==> config.mk <==
export PLATFORM = ihp-sg13g2
export DESIGN_NAME = cam_cmd_issue
export DESIGN_NICKNAME = d
export VERILOG_FILES = /design/src/rtl/cam_cmd_issue.sv
export SDC_FILE = /design/constraint.sdc
export NUM_CORES = 1
export LEC_CHECK = 0
export ABC_AREA = 1
export BUFFER_PORTS_ARGS = -buffer_cell sg13g2_buf_2
export CORE_MARGIN = 20
export CORE_UTILIZATION = 37
export CTS_CLUSTER_DIAMETER = 200
export CTS_CLUSTER_SIZE = 7
export DETAILED_ROUTE_END_ITERATION = 12
export SYNTH_ARGS = -nofsm -noshare
export SYNTH_HDL_FRONTEND = slang
export SYNTH_SLANG_ARGS = --single-unit
==> constraint.sdc <==
create_clock -name clk_i -period 9.15 [get_ports clk_i]
set_clock_uncertainty 0.15 [all_clocks]
set_input_delay 1.83 -clock clk_i [delete_from_list [all_inputs] [get_ports clk_i]]
set_output_delay 1.83 -clock clk_i [all_outputs]
set_load 0.03 [all_outputs]
==> src/rtl/cam_cmd_issue.sv <==
`timescale 1ns/1ps
// Command buffer and issue stage for a CAM: in-order FIFO, one strobe per command.
// Optional macro CAM_CMD_BYPASS_EN lets a command skip an empty FIFO straight into the issue stage.
module cam_cmd_issue #(
    parameter int DATA_WIDTH = 32,
    parameter int ADDR_WIDTH = 5,
    parameter int FIFO_DEPTH = 4
) (
    input  logic                          clk_i,
    input  logic                          reset_i,
    input  logic                          cmd_valid_i,
    output logic                          cmd_ready_o,
    input  logic [1:0]                    cmd_op_i,
    input  logic [ADDR_WIDTH-1:0]         cmd_index_i,
    input  logic [DATA_WIDTH-1:0]         cmd_data_i,
    input  logic                          hold_i,
    output logic                          read_o,
    output logic [ADDR_WIDTH-1:0]         read_index_o,
    output logic                          write_o,
    output logic [ADDR_WIDTH-1:0]         write_index_o,
    output logic [DATA_WIDTH-1:0]         write_data_o,
    output logic                          search_o,
    output logic [DATA_WIDTH-1:0]         search_data_o,
    output logic [$clog2(FIFO_DEPTH):0]   count_o,
    output logic                          illegal_o
);
    localparam int PTR_W = $clog2(FIFO_DEPTH);
    localparam logic [1:0]       OP_NOP     = 2'b00;
    localparam logic [1:0]       OP_READ    = 2'b01;
    localparam logic [1:0]       OP_WRITE   = 2'b10;
    localparam logic [1:0]       OP_SEARCH  = 2'b11;
    localparam logic [PTR_W-1:0] PTR_ZERO   = PTR_W'(1'b0);
    localparam logic [PTR_W-1:0] PTR_ONE    = PTR_W'(1'b1);
    localparam logic [PTR_W:0]   COUNT_ZERO = (PTR_W+1)'(1'b0);
    localparam logic [PTR_W:0]   COUNT_ONE  = (PTR_W+1)'(1'b1);
    localparam logic [PTR_W:0]   COUNT_FULL = (PTR_W+1)'(FIFO_DEPTH);

    logic [1:0]            op_mem_r    [FIFO_DEPTH];
    logic [ADDR_WIDTH-1:0] index_mem_r [FIFO_DEPTH];
    logic [DATA_WIDTH-1:0] data_mem_r  [FIFO_DEPTH];

    logic [PTR_W-1:0]      wr_ptr_r;
    logic [PTR_W-1:0]      rd_ptr_r;
    logic [PTR_W:0]        count_r;

    logic                  iss_valid_r;
    logic [1:0]            iss_op_r;
    logic [ADDR_WIDTH-1:0] iss_index_r;
    logic [DATA_WIDTH-1:0] iss_data_r;

    logic accept_s;
    logic legal_s;
    logic pop_s;
    logic push_s;
    logic bypass_s;

    // Ready depends on occupancy alone so upstream never sees a valid->ready loop.
    assign cmd_ready_o = (count_r < COUNT_FULL);
    assign count_o     = count_r;

    // Handshake decode: accept, push, pop and optional bypass decisions.
    always_comb begin
        accept_s = cmd_valid_i & cmd_ready_o;
        legal_s  = accept_s & (cmd_op_i != OP_NOP);
        pop_s    = (count_r != COUNT_ZERO) & ~hold_i;
`ifdef CAM_CMD_BYPASS_EN
        bypass_s = legal_s & (count_r == COUNT_ZERO) & ~hold_i;
`else
        bypass_s = 1'b0;
`endif
        push_s   = legal_s & ~bypass_s;
    end

    // Command storage; contents are don't-care until a push makes them live.
    always_ff @(posedge clk_i) begin
        if (push_s) begin
            op_mem_r[wr_ptr_r]    <= cmd_op_i;
            index_mem_r[wr_ptr_r] <= cmd_index_i;
            data_mem_r[wr_ptr_r]  <= cmd_data_i;
        end
    end

    // Pointers and occupancy; pointers wrap naturally at FIFO_DEPTH.
    always_ff @(posedge clk_i or posedge reset_i) begin
        if (reset_i) begin
            wr_ptr_r <= PTR_ZERO;
            rd_ptr_r <= PTR_ZERO;
            count_r  <= COUNT_ZERO;
        end else begin
            if (push_s) begin
                wr_ptr_r <= wr_ptr_r + PTR_ONE;
            end
            if (pop_s) begin
                rd_ptr_r <= rd_ptr_r + PTR_ONE;
            end
            case ({push_s, pop_s})
                2'b10:   count_r <= count_r + COUNT_ONE;
                2'b01:   count_r <= count_r - COUNT_ONE;
                default: count_r <= count_r;
            endcase
        end
    end

    // Issue stage: loaded from the FIFO head on a pop, or from the input on bypass.
    always_ff @(posedge clk_i or posedge reset_i) begin
        if (reset_i) begin
            iss_valid_r <= 1'b0;
            iss_op_r    <= OP_NOP;
            iss_index_r <= {ADDR_WIDTH{1'b0}};
            iss_data_r  <= {DATA_WIDTH{1'b0}};
        end else begin
            iss_valid_r <= pop_s | bypass_s;
            if (pop_s) begin
                iss_op_r    <= op_mem_r[rd_ptr_r];
                iss_index_r <= index_mem_r[rd_ptr_r];
                iss_data_r  <= data_mem_r[rd_ptr_r];
            end else if (bypass_s) begin
                iss_op_r    <= cmd_op_i;
                iss_index_r <= cmd_index_i;
                iss_data_r  <= cmd_data_i;
            end
        end
    end

    // Decoder-side strobes; hold is not consulted here, so an issued command always strobes.
    always_ff @(posedge clk_i or posedge reset_i) begin
        if (reset_i) begin
            read_o        <= 1'b0;
            write_o       <= 1'b0;
            search_o      <= 1'b0;
            illegal_o     <= 1'b0;
            read_index_o  <= {ADDR_WIDTH{1'b0}};
            write_index_o <= {ADDR_WIDTH{1'b0}};
            write_data_o  <= {DATA_WIDTH{1'b0}};
            search_data_o <= {DATA_WIDTH{1'b0}};
        end else begin
            read_o    <= 1'b0;
            write_o   <= 1'b0;
            search_o  <= 1'b0;
            illegal_o <= accept_s & (cmd_op_i == OP_NOP);
            if (iss_valid_r) begin
                case (iss_op_r)
                    OP_READ: begin
                        read_o       <= 1'b1;
                        read_index_o <= iss_index_r;
                    end
                    OP_WRITE: begin
                        write_o       <= 1'b1;
                        write_index_o <= iss_index_r;
                        write_data_o  <= iss_data_r;
                    end
                    OP_SEARCH: begin
                        search_o      <= 1'b1;
                        search_data_o <= iss_data_r;
                    end
                    default: begin
                        read_o <= 1'b0;
                    end
                endcase
            end
        end
    end
endmodule

Yosys cells after proc, flatten, opt, wreduce, memory -nomap -nowiden
Memory sizes are Yosys's and may differ from the RTL's. A register that Yosys moved wholly into a read port is not among the register bits.
Index checks and enable logic that the tools add are counted.
Widths: inputs -> output; s select.
{"block": "op_classes", "addsub": 4, "magnitude_cmp": 1, "n_eq_ne": 5, "n_mux": 9, "bitwise_logic": 5, "n_reduce_logical": 7}
{"operator": "$mux 1", "count": 8}
{"operator": "$eq 2x2->1 const B", "count": 3}
{"operator": "$pmux 3 s2", "count": 1}
{"operator": "$reduce_and 2->1", "count": 3}
{"operator": "$add 2x1->2 const B", "count": 2}
{"operator": "$and 1x1->1", "count": 4}
{"operator": "$eq 2x1->1 const B", "count": 2}
{"operator": "$reduce_bool 2->1", "count": 2}
{"operator": "$add 3x1->3 const B", "count": 1}
{"operator": "$lt 3x3->1 const B", "count": 1}
{"operator": "$reduce_bool 3->1", "count": 1}
{"operator": "$sub 3x1->3 const B", "count": 1}
{"operator": "$logic_not 2->1", "count": 1}
{"operator": "$not 1->1", "count": 1}
{"block": "totals", "reg_bits": 86, "ramBits": 156, "inputBits": 43, "output_inout_bits": 82, "word_cells": 46, "mem_count": 3}
{"memory": "data_mem_r", "words": 4, "word_bits": 32, "rd": 1, "rd_ports_with_merged_regs": 1, "wr": 1, "line": "40", "rtl": "logic [DATA_WIDTH-1:0] data_mem_r [FIFO_DEPTH];"}
{"memory": "index_mem_r", "words": 4, "word_bits": 5, "rd": 1, "rd_ports_with_merged_regs": 1, "wr": 1, "line": "39", "rtl": "logic [ADDR_WIDTH-1:0] index_mem_r [FIFO_DEPTH];"}
{"memory": "op_mem_r", "words": 4, "word_bits": 2, "rd": 1, "rd_ports_with_merged_regs": 1, "wr": 1, "line": "38", "rtl": "logic [1:0] op_mem_r [FIFO_DEPTH];"}

Longest topological paths before layout
Gate-level depths: netlist of the first run.
{"block": "depth", "ltp_word": 5, "mapped_depth": 10, "depth_no_buf": 9}

Worst setup path after synthesis of the first run
Ideal clock, no wire load.
{"block": "synth_timing", "kind": "in2reg", "from": "input cmd_valid_i", "to": "memory data_mem_r[0][11]", "setup_ns": 0.126, "arrival_ns": 2.447, "required_time_ns": 8.874, "path_slack_ns": 6.426, "cell_stages": 10, "cell_sequence": "inv_2 nor2_2 o21ai_1 buf_4 inv_4 nand3_1 buf_4 buf_8 buf_16 o21ai_1"}
{"block": "synth_between", "elab_chain_len": 4}
{"element": "start, declared", "line": "11", "rtl": "input logic cmd_valid_i,"}
{"element": "$and 1x1->1", "line": "63", "rtl": "accept_s = cmd_valid_i & cmd_ready_o;"}
{"element": "$and 1x1->1", "line": "64", "rtl": "legal_s = accept_s & (cmd_op_i != OP_NOP);"}
{"element": "$mux 1", "line": "76", "rtl": "if (push_s) begin"}
{"element": "$mux 1 (not written as such)", "line": "79", "rtl": "data_mem_r[wr_ptr_r] <= cmd_data_i;"}
{"element": "end, declared", "line": "40"}
Every way passes these cells.

Final worst setup path of the first run
{"block": "layout_timing", "from": "input cmd_op_i[0]", "to": "memory data_mem_r[3][16]"}
{"block": "layout_between", "elab_chain_len": 4}
{"element": "start, declared", "line": "13", "rtl": "input logic [1:0] cmd_op_i,"}
{"element": "$reduce_bool 2->1", "line": "64"}
{"element": "$and 1x1->1", "line": "64"}
{"element": "$mux 1", "line": "76"}
{"element": "$mux 1 (not written as such)", "line": "79"}
Every way passes these cells.

==> reports/results.ini, run 1 <==
[clock_tree]
cts_tree=built
cts_max_level=3
post_cts_resized=0
post-cts-setup-buffers=0
ctsLongestPathBuffers=3
clk_latency_ns=0.32
cts-root-buf=buf_8
postCtsHoldBufs=0
clk_pin_slew_ns=0.02
cts_buffers=50
cts.sinks=281

[setup_path]
start_kind=input pin
end_kind=flop
cp.arrival_ns=3.53
crit_type=in2reg
cp.required_ns=9.19
worst-path-max-fanout=8
worstRegToRegCells=12

[finish]
instances_no_fill=1654
n_antenna_cell=0
areaGrowthSynthToFinish_pct=19.7
nets=1690
layout-drive-gt1-share_pct=11.4

[die]
die-area_um2=81300
start_util_pct=37.5
tap_cells=0
core-area_um2=59200
io_pins=125
rows=64
dieWidth_um=285
die_h_um=285

[placement]
placed_cells=1595
gp_congestion=0.484
dp_hpwl_mm=30.8
place.port_buffers=124
post-place-ws_ns=5.35

[route]
wirelength_mm=39.8
vias=8977
drc=0
avgRoutedWirePerCell_um=24.1
via_per_inst=5.43
ant_nets=0
drt_iter0_drc=321
firstDrtPassIters=4

[sta]
setup_viol=0
finalMaxSlewViolations=0
layout_setup_ws_ns=5.65
hold_violations=0
fin_crit_sh_pct=38.2
rsz0062_at_grt=no
drv_fanout=0
finalSetupTns_ns=0
finalCriticalPeriod_ns=3.50
worst_pin_slew_ns=0.358
slew_headroom_pct=85.7
timing.fmax_ghz=0.286

[synthesis]
yosysSeqAreaShare_pct=61.9
synth_area_um2=22200
yosysTopAreaCell=dfrbpq_1
synthCells=1265
syn_avg_cell_area_um2=17.6
ys_seq_elements=281
yosysWarningCount=1
synth_top_area_share_pct=61.9
ys_types=24
ys_top_cells_by_area=dfrbpq_1 62%, o21ai_1 13%, nand2_1 6.7%

[power_and_ir_drop]
vdd_drop_max_uv=3330
power_density_nw_per_um2=189
p_leak_nw=2200

[global_routing]
grt_first_pass_wirelength_mm=61.6
grt_max_degree=9
track_usage_pct=6.38
grt_pass1_vias=9516
grt_overflow_total=0
grt_antenna_before_repair=0

[flow_run]
drv_cap=0

[run_status]
status=completed

[worst_hold_path]
hold_path.class=reg2reg
min_path_cells=2

## layout make-up
type	instances	area, µm²
clock buffer	58	2430
clock inverter	1	5.44
fill	3500	32600
inverter	128	706
multi-input combinational	767	6430
sequential	281	13800
tie	156	1130
timing repair buffer	263	2130
## sequential cells by signal, indices dropped and copies added, names as in the netlist, 3 cells and up
signal,count
data_mem_r,128
search_data_o,32
write_index_o,5
write_data_o,32
iss_index_r,5
op_mem_r,8
read_index_o,5
iss_data_r,32
index_mem_r,20
count_o,3
## cells by family (layout without fill, tap and decap cells)
group	Yosys count	count (layout)	synth area share, %
muxes	1	1	0.0816
buffers and inverters	216	450	9.08
DFF	281	281	61.9
other	1	156	0.0327
and+or+nand+nor	333	333	11.1
xor gates and xnor gates	4	4	0.261
AOI/OAI and AO/OA	429	429	17.5
## layer usage
layer / GRT usage (%) / routed length [µm] / part of all wire [%] / vias to the layer above
Metal1: - / - / - / 4957
Metal2: 13.8 / 19400 / 49 / 3944
Metal3: 11.8 / 20000 / 50 / 76
Metal4: 0.0533 / 392 / 0.98 / 0
Metal5: 0 / 0 / 0 / -
## layout by cell type, fill, tap and decap left out, drive strengths merged, types with 3 or more instances in the layout
cell type / instances
a21oi: 114
buf: 321
dfrbpq: 281
inv: 129
nand2: 205
nand3: 7
nor2: 116
nor3: 3
o21ai: 315
tiehi: 156
xnor2: 3
## power breakdown
group	total, mW	internal, mW	switching (mW)
sequential	2.62	2.44	0.176
clock	1.23	0.845	0.386
combinational	1.17	0.393	0.778
## final timing paths
check	start	end	slack (ns)
max in group asynchronous	reset_i	write_data_o[16]$_DFFE_PP0P_	6.01
max	cmd_op_i[0]	data_mem_r[3][16]$_DFFE_PP_	5.65
max reg2reg	count_o[2]$_DFFE_PP0P_	data_mem_r[3][16]$_DFFE_PP_	7.10
min in group asynchronous	reset_i	write_data_o[3]$_DFFE_PP0P_	1.66
min reg2reg	data_mem_r[2][23]$_DFFE_PP_	data_mem_r[2][23]$_DFFE_PP_	0.14
min	data_mem_r[2][23]$_DFFE_PP_	data_mem_r[2][23]$_DFFE_PP_	0.14
## metrics by stage
stage	instance area (µm²)	util [%]	hold slack (ns)	power, mW
6_report	26600	44.9	0.137	5.02
5_1_grt	26600	44.9	0.150	5.28
4_1_cts	26600	44.9	0.139	5.06
3_5_place_dp	24200	40.8	0.131	3.82
3_3_place_gp	24200	40.8	0.127	3.78
2_1_floorplan	23300	-	0.117	3.45
## Yosys cell counts
| master | n |
|---|---|
| buf_1 | 13 |
| nor3_2 | 2 |
| nand2b_1 | 1 |
| inv_2 | 2 |
| buf_8 | 4 |
| a21oi_2 | 1 |
| mux2_1 | 1 |
| xor2_1 | 1 |
| dfrbpq_1 | 281 |
| xnor2_1 | 3 |
| buf_16 | 9 |
| inv_4 | 1 |
| nand3_1 | 7 |
| buf_4 | 28 |
| tiehi | 1 |
| buf_2 | 34 |
| a21oi_1 | 113 |
| nor3_1 | 1 |
| nor2_2 | 1 |
| nand2_1 | 205 |
| nor2_1 | 115 |
| nor4_1 | 1 |
| inv_1 | 125 |
| o21ai_1 | 315 |
## worst max-delay path, stage by stage
cell and delay (ns):
buf_2 0.07, o21ai_1 0.30, inv_4 0.08, nand3_1 0.12
buf_1 0.16, buf_1 0.16, buf_1 0.15, buf_1 0.16
buf_1 0.16, buf_1 0.19, nand2_1 0.10, o21ai_1 0.05
No activity file was read; power rests on OpenSTA's default activity.
==> run 2, diff against run 1 <==
--- a/config.mk
+++ b/config.mk
@@ -5,7 +5,7 @@
 export SDC_FILE = /design/constraint.sdc
 export NUM_CORES = 1
 export LEC_CHECK = 0
-export ABC_AREA = 1
+export ABC_AREA = 0
 export BUFFER_PORTS_ARGS = -buffer_cell sg13g2_buf_2
 export CORE_MARGIN = 20
 export CORE_UTILIZATION = 37
==> constraint.sdc (replaced) <==
create_clock -name clk_i -period 2.8 [get_ports clk_i]
set_clock_uncertainty 0.15 [all_clocks]
set_input_delay 0.56 -clock clk_i [delete_from_list [all_inputs] [get_ports clk_i]]
set_output_delay 0.56 -clock clk_i [all_outputs]
set_load 0.03 [all_outputs]
==> run 2 against run 1 <==
Net effect:
- global-route usage is 0.44 points lower
- clock-buffer cell count stayed put
- die area is 4.0% lower
- critical path depth is 5 lower
- first-iteration DRC count is 39% lower
- sequential power grew to 3.4 times the previous value
- setup slack worse by 4.6 ns
- final area is 3.2% lower
- clock power grew to 3.3 times the previous value
- sequential cell count stayed put
- synthesized cell count is 47% lower
- hold slack better by 0.026 ns
==> reports/results.ini, run 2 <==
[setup_path]
start_kind=input pin
crit_cells=7
cp_common_cell=buf_1
cp_num_buf_inv=3
crit_type=in2reg
crit_family=buffers and inverters
r2r_slack_ns=1.13
r2r_end=data_mem_r[0][23]$_DFFE_PP_
worstSetupEndpoint=data_mem_r[3][24]$_DFFE_PP_
end_kind=flop
cp.arrival_ns=1.78
worst-path-max-fanout=8
crit_path_max_incr_delay_ns=0.25
worstRegToRegCells=4
critPathLaunch=cmd_op_i[0]
slowest_stage=buf_1
path_cells=buf_2, or2_2, nand3_1, or2_1, buf_1, buf_1, mux2_1
cp.required_ns=2.84
r2r_start=count_o[2]$_DFFE_PP0P_

[route]
route.metal4.wl_um=146
ant_nets=0
wl_metal2_mm=19.4
drt_iter0_drc=195
drc=0
wl_metal3_mm=15.7
firstDrtPassIters=4
vias=6079
avgRoutedWirePerCell_um=33.8
wirelength_mm=35.2
via_per_inst=5.84

[worst_hold_path]
min_path_cells=1
min_from=write_data_o[20]$_DFFE_PP0P_
hold_path.class=reg2reg

[clock_tree]
post-cts-setup-buffers=0
ctsLongestPathBuffers=3
clk_pin_slew_ns=0.02
cts-root-buf=buf_8
clk_latency_ns=0.32
cts_tree=built
post_cts_resized=0
cts.sinks=281
cts_max_level=3
postCtsHoldBufs=0
cts_buffers=50

[synthesis]
synth.most_common_cell=dfrbpq_1
ys_top_cells_by_count=281 x dfrbpq_1, 269 x mux2_1, 39 x mux4_1
yosysTopAreaCell=dfrbpq_1
ys_seq_elements=281
synth_top_area_share_pct=65.0
synth_area_um2=21200
ys_types=28
syn_avg_cell_area_um2=31.4
yosysWarningCount=1
ys.flop_type=dfrbpq_1
synthCells=674
ys_top_cells_by_area=dfrbpq_1 65%, mux2_1 23%, mux4_1 7.0%
yosysSeqAreaShare_pct=65.0

[sta]
timing.fmax_ghz=0.573
layout_setup_ws_ns=1.06
setup_viol=0
rsz0062_at_grt=no
worst_pin_slew_ns=0.780
drv_fanout=0
hold_violations=0
fin_crit_sh_pct=62.3
slew_headroom_pct=68.9
finalMaxSlewViolations=0
finalCriticalPeriod_ns=1.74
finalSetupTns_ns=0

[power_and_ir_drop]
seq_power_share_pct=52.6
pwr-share-clk_pct=23.8
p_leak_nw=2100
combPwrFrac_pct=23.6
swShare_pct=21.5
switchingPower_mw=3.63
internal_power_mw=13.3
vdd_drop_max_uv=9750
power_density_nw_per_um2=657

[finish]
layout-drive-gt1-share_pct=18.3
final_common_cell=dfrbpq_1
n_antenna_cell=0
areaGrowthSynthToFinish_pct=21.6
layout_common_cells=281 x dfrbpq_1, 269 x mux2_1, 156 x tiehi
nets=1077
top_register=data_mem_r
largest_reg_flops=128

[placement]
gp_congestion=0.483
post-place-ws_ns=0.714
dp_hpwl_mm=26.0
place.port_buffers=124

[die]
rows=62
tap_cells=0
die_h_um=279
die-area_um2=78000
start_util_pct=37.8
dieWidth_um=279
io_pins=125
core-area_um2=56000

[global_routing]
grt_first_pass_wirelength_mm=52.8
grt_antenna_before_repair=0
grt_overflow_total=0
track_usage_pct=5.94
grt_max_degree=9
grt_pass1_vias=6867

[run_status]
status=completed

[flow_run]
drv_cap=0

[run 2: final cells by class]
class / count / area [µm²]
clock inverters: 1 / 5.44
repair buffers: 198 / 1660
tie cells: 156 / 1130
flip-flops and latches: 281 / 13800
fillers: 3023 / 30200
multi-input cells: 342 / 6740
clock buffers: 58 / 2430
inverters: 5 / 29.0
[run 2: worst min-delay path by stage]
| stage | slack (ns) | endpoint |
|---|---|---|
| final | 0.16 | write_data_o[20]$_DFFE_PP0P_ |
| after floorplan | 0.15 | wr_ptr_r[0]$_DFFE_PP0P_ |
| after global placement | 0.16 | data_mem_r[1][31]$_DFFE_PP_ |
| after CTS | 0.17 | read_index_o[2]$_DFFE_PP0P_ |
| after detailed placement | 0.16 | write_data_o[3]$_DFFE_PP0P_ |
| after global routing | 0.17 | data_mem_r[0][5]$_DFFE_PP_ |
[run 2: power by group through the flow]
stage               Combinational [mW]  Sequential, mW  Clock (mW)
floorplan                         2.70            9.20           0
CTS                               4.08            8.95        4.08
global placement                  4.03            8.96           0
detailed placement                4.05            8.98           0
global route                      4.31            9.10        4.23
finish                            3.99            8.91        4.03
[run 2: metal layers]
layer / vias up / GRT usage, % / part of all wire, %
Metal4: 4 / 0 / 0.41
Metal5: - / 0 / 0.011
Metal2: 2726 / 14.6 / 55
Metal3: 38 / 9.63 / 45
Metal1: 3311 / - / -
[run 2: cells by family (layout without fill, tap and decap cells)]
group	after synthesis	count (layout)	synth area share, %
simple gates	23	23	1.13
buf+inv	50	262	3.18
flops	281	281	65.0
other cells	1	156	0.0343
xor+xnor	6	6	0.411
compound gates	5	5	0.222
mux	308	308	30.1
[run 2: metrics by stage]
step           instance area (µm²)  hold slack [ns]  util [%]  instances  total power [mW]
4_1_cts                      25800            0.167      46.0       1041              17.1
6_report                     25800            0.162      46.0       1041              16.9
3_3_place_gp                 23300            0.158      41.6        982              13.0
3_5_place_dp                 23300            0.159      41.6        982              13.0
5_1_grt                      25800            0.171      46.0       1041              17.6
2_1_floorplan                22300            0.147         -        829              11.9
==> run 3, diff against run 2 <==
--- a/config.mk
+++ b/config.mk
@@ -5,7 +5,7 @@
 export SDC_FILE = /design/constraint.sdc
 export NUM_CORES = 1
 export LEC_CHECK = 0
-export ABC_AREA = 0
+export ABC_AREA = 1
 export BUFFER_PORTS_ARGS = -buffer_cell sg13g2_buf_2
 export CORE_MARGIN = 20
 export CORE_UTILIZATION = 37
==> constraint.sdc (replaced) <==
create_clock -name clk_i -period 1.7 [get_ports clk_i]
set_clock_uncertainty 0.15 [all_clocks]
set_input_delay 0.34 -clock clk_i [delete_from_list [all_inputs] [get_ports clk_i]]
set_output_delay 0.34 -clock clk_i [all_outputs]
set_load 0.03 [all_outputs]
==> run 3 against run 2 <==
Net effect:
- sequential power increased by 58%
- cell count increased by 62%
- critical endpoint is now iss_data_r[29]$_DFFE_PP0P_
- critical path type is now reg2reg
- clock power increased by 64%
- setup slack got worse by 0.78 ns
- hold slack got worse by 0.11 ns
- register-to-register slack got worse by 0.85 ns
- critical path depth unchanged
- largest cell class unchanged
- sequential share of layout area decreased by 2.8 points
- final area increased by 5.6%
==> reports/results.ini, run 3 (synthesis gave the netlist of run 1 again) <==
[run_status]
status=completed

[clock_tree]
cts.sinks=281
post_cts_resized=0
cts_buffers=50
post-cts-setup-buffers=0
cts_max_level=3
postCtsHoldBufs=0
cts-root-buf=buf_8
cts_tree=built
clk_latency_ns=0.31
ctsLongestPathBuffers=3
clk_pin_slew_ns=0.03

[die]
core-area_um2=59200
rows=64
io_pins=125
dieWidth_um=285
die-area_um2=81300
start_util_pct=37.5
die_h_um=285
tap_cells=0

[finish]
layout_common_cells=315 x o21ai_1, 281 x dfrbpq_1, 205 x nand2_1
final_common_cell=o21ai_1
largest_reg_flops=128
nets=1725
layout-drive-gt1-share_pct=14.3
areaGrowthSynthToFinish_pct=22.4
fill_cells=3495
n_antenna_cell=0
instances_no_fill=1689
top_register=data_mem_r
final_cell_area_um2=27200

[worst_hold_path]
min_to=illegal_o$_DFF_PP0_
min_from=cmd_op_i[0]
hold_path.class=in2reg
min_path_cells=2

[global_routing]
grt_max_degree=9
track_usage_pct=6.49
grt_pass1_vias=9615
grt_antenna_before_repair=0
grt_overflow_total=0
grt_first_pass_wirelength_mm=62.9

[sta]
rsz0062_at_grt=no
finalMaxSlewViolations=0
slew_headroom_pct=82.8
hold_ws_ns=0.0552
setup_viol=0
fin_crit_sh_pct=83.8
finalSetupTns_ns=0
drv_fanout=0
worst_pin_slew_ns=0.431
finalCriticalPeriod_ns=1.42
timing.fmax_ghz=0.702
hold_violations=0

[route]
drc=0
drt_iter0_drc=318
via_per_inst=5.48
wirelength_mm=40.4
vias=9253
avgRoutedWirePerCell_um=23.9
ant_nets=0
firstDrtPassIters=5

[setup_path]
worst-path-max-fanout=8
r2r_slack_ns=0.28
path_cells=inv_1, buf_4, buf_1, o21ai_1, o21ai_1, nand2_1, o21ai_1
start_kind=flop
crit_type=reg2reg
worstRegToRegCells=7
cp.required_ns=1.74
crit_path_max_incr_delay_ns=0.23
critPathLaunch=rd_ptr_r[0]$_DFFE_PP0P_
r2r_start=rd_ptr_r[0]$_DFFE_PP0P_
r2r_end=iss_data_r[29]$_DFFE_PP0P_
cp_common_cell=o21ai_1
slowest_stage=inv_1
end_kind=flop
cp.arrival_ns=1.46

[power_and_ir_drop]
internal_power_mw=20.1
seq_power_share_pct=51.5
power_density_nw_per_um2=1000
switchingPower_mw=7.26
swShare_pct=26.6
pwr-share-clk_pct=24.2
vdd_drop_max_uv=15600
combPwrFrac_pct=24.3
p_leak_nw=2170

[placement]
gp_congestion=0.481
placed_cells=1630
placed_area_um2=24800
place.port_buffers=124
dp_hpwl_mm=31.2

[flow_run]
drv_cap=0

==> run 3: cell count changes in the layout (fill, tap and decap cells not counted), sizes merged, moves of 2 or more <==
cell	delta
nor2	+109
mux2	-268
a21oi	+112
mux4	-39
nand3	+4
inv	+123
or2	-2
nand2	+202
nor3	+2
o21ai	+313
buf	+100
==> run 3: per-layer routing <==
layer	GRT usage, %	wire, µm	vias up
Metal4	0	559	2
Metal1	-	-	5033
Metal5	0	3	-
Metal3	11.7	20100	110
Metal2	14.5	19700	4108
==> run 3: worst max-delay path: cells and delay by family, from the launching register on <==
family | cells | cell delay [ns]
buf+inv | 3 | 0.55
compound gates | 3 | 0.30
simple gates | 1 | 0.12
flops | 1 | 0.18
==> run 3: metrics by stage <==
stage,setup WS (ns),power [mW],utilization [%]
2_1_floorplan,0.443,18.5,-
3_3_place_gp,0.180,20.7,41.8
3_5_place_dp,0.145,20.9,41.8
4_1_cts,0.258,27.6,45.9
5_1_grt,0.148,28.7,45.9
6_report,0.275,27.3,45.9
==> run 3: how the worst max path moves through the flow <==
stage / to / cells after the start / slack [ns]
after floorplan: count_o[2]$_DFFE_PP0P_ / 8 / 0.44
after global placement: data_mem_r[1][10]$_DFFE_PP_ / 9 / 0.18
after detailed placement: data_mem_r[1][7]$_DFFE_PP_ / 9 / 0.14
after CTS: iss_data_r[30]$_DFFE_PP0P_ / 7 / 0.26
after global routing: iss_data_r[30]$_DFFE_PP0P_ / 7 / 0.15
final: iss_data_r[29]$_DFFE_PP0P_ / 7 / 0.28
==> run 3: area by class of cell <==
cell class                 count  area, µm²  area share (%)
multi-input combinational    767       6430            23.6
clock buffer                  58       2430            8.95
inverter                     128        711            2.61
clock inverter                 1       5.44          0.0200
timing repair buffer         298       2730            10.0
sequential                   281      13800            50.6
tie                          156       1130            4.16
==> run 3: power groups by stage <==
stage,registers (mW),logic (mW),clock network [mW]
CTS,14.1,6.77,6.67
detailed placement,14.2,6.71,0
finish,14.1,6.65,6.60
floorplan,14.8,3.77,0
global route,14.3,7.54,6.91
global placement,14.1,6.55,0
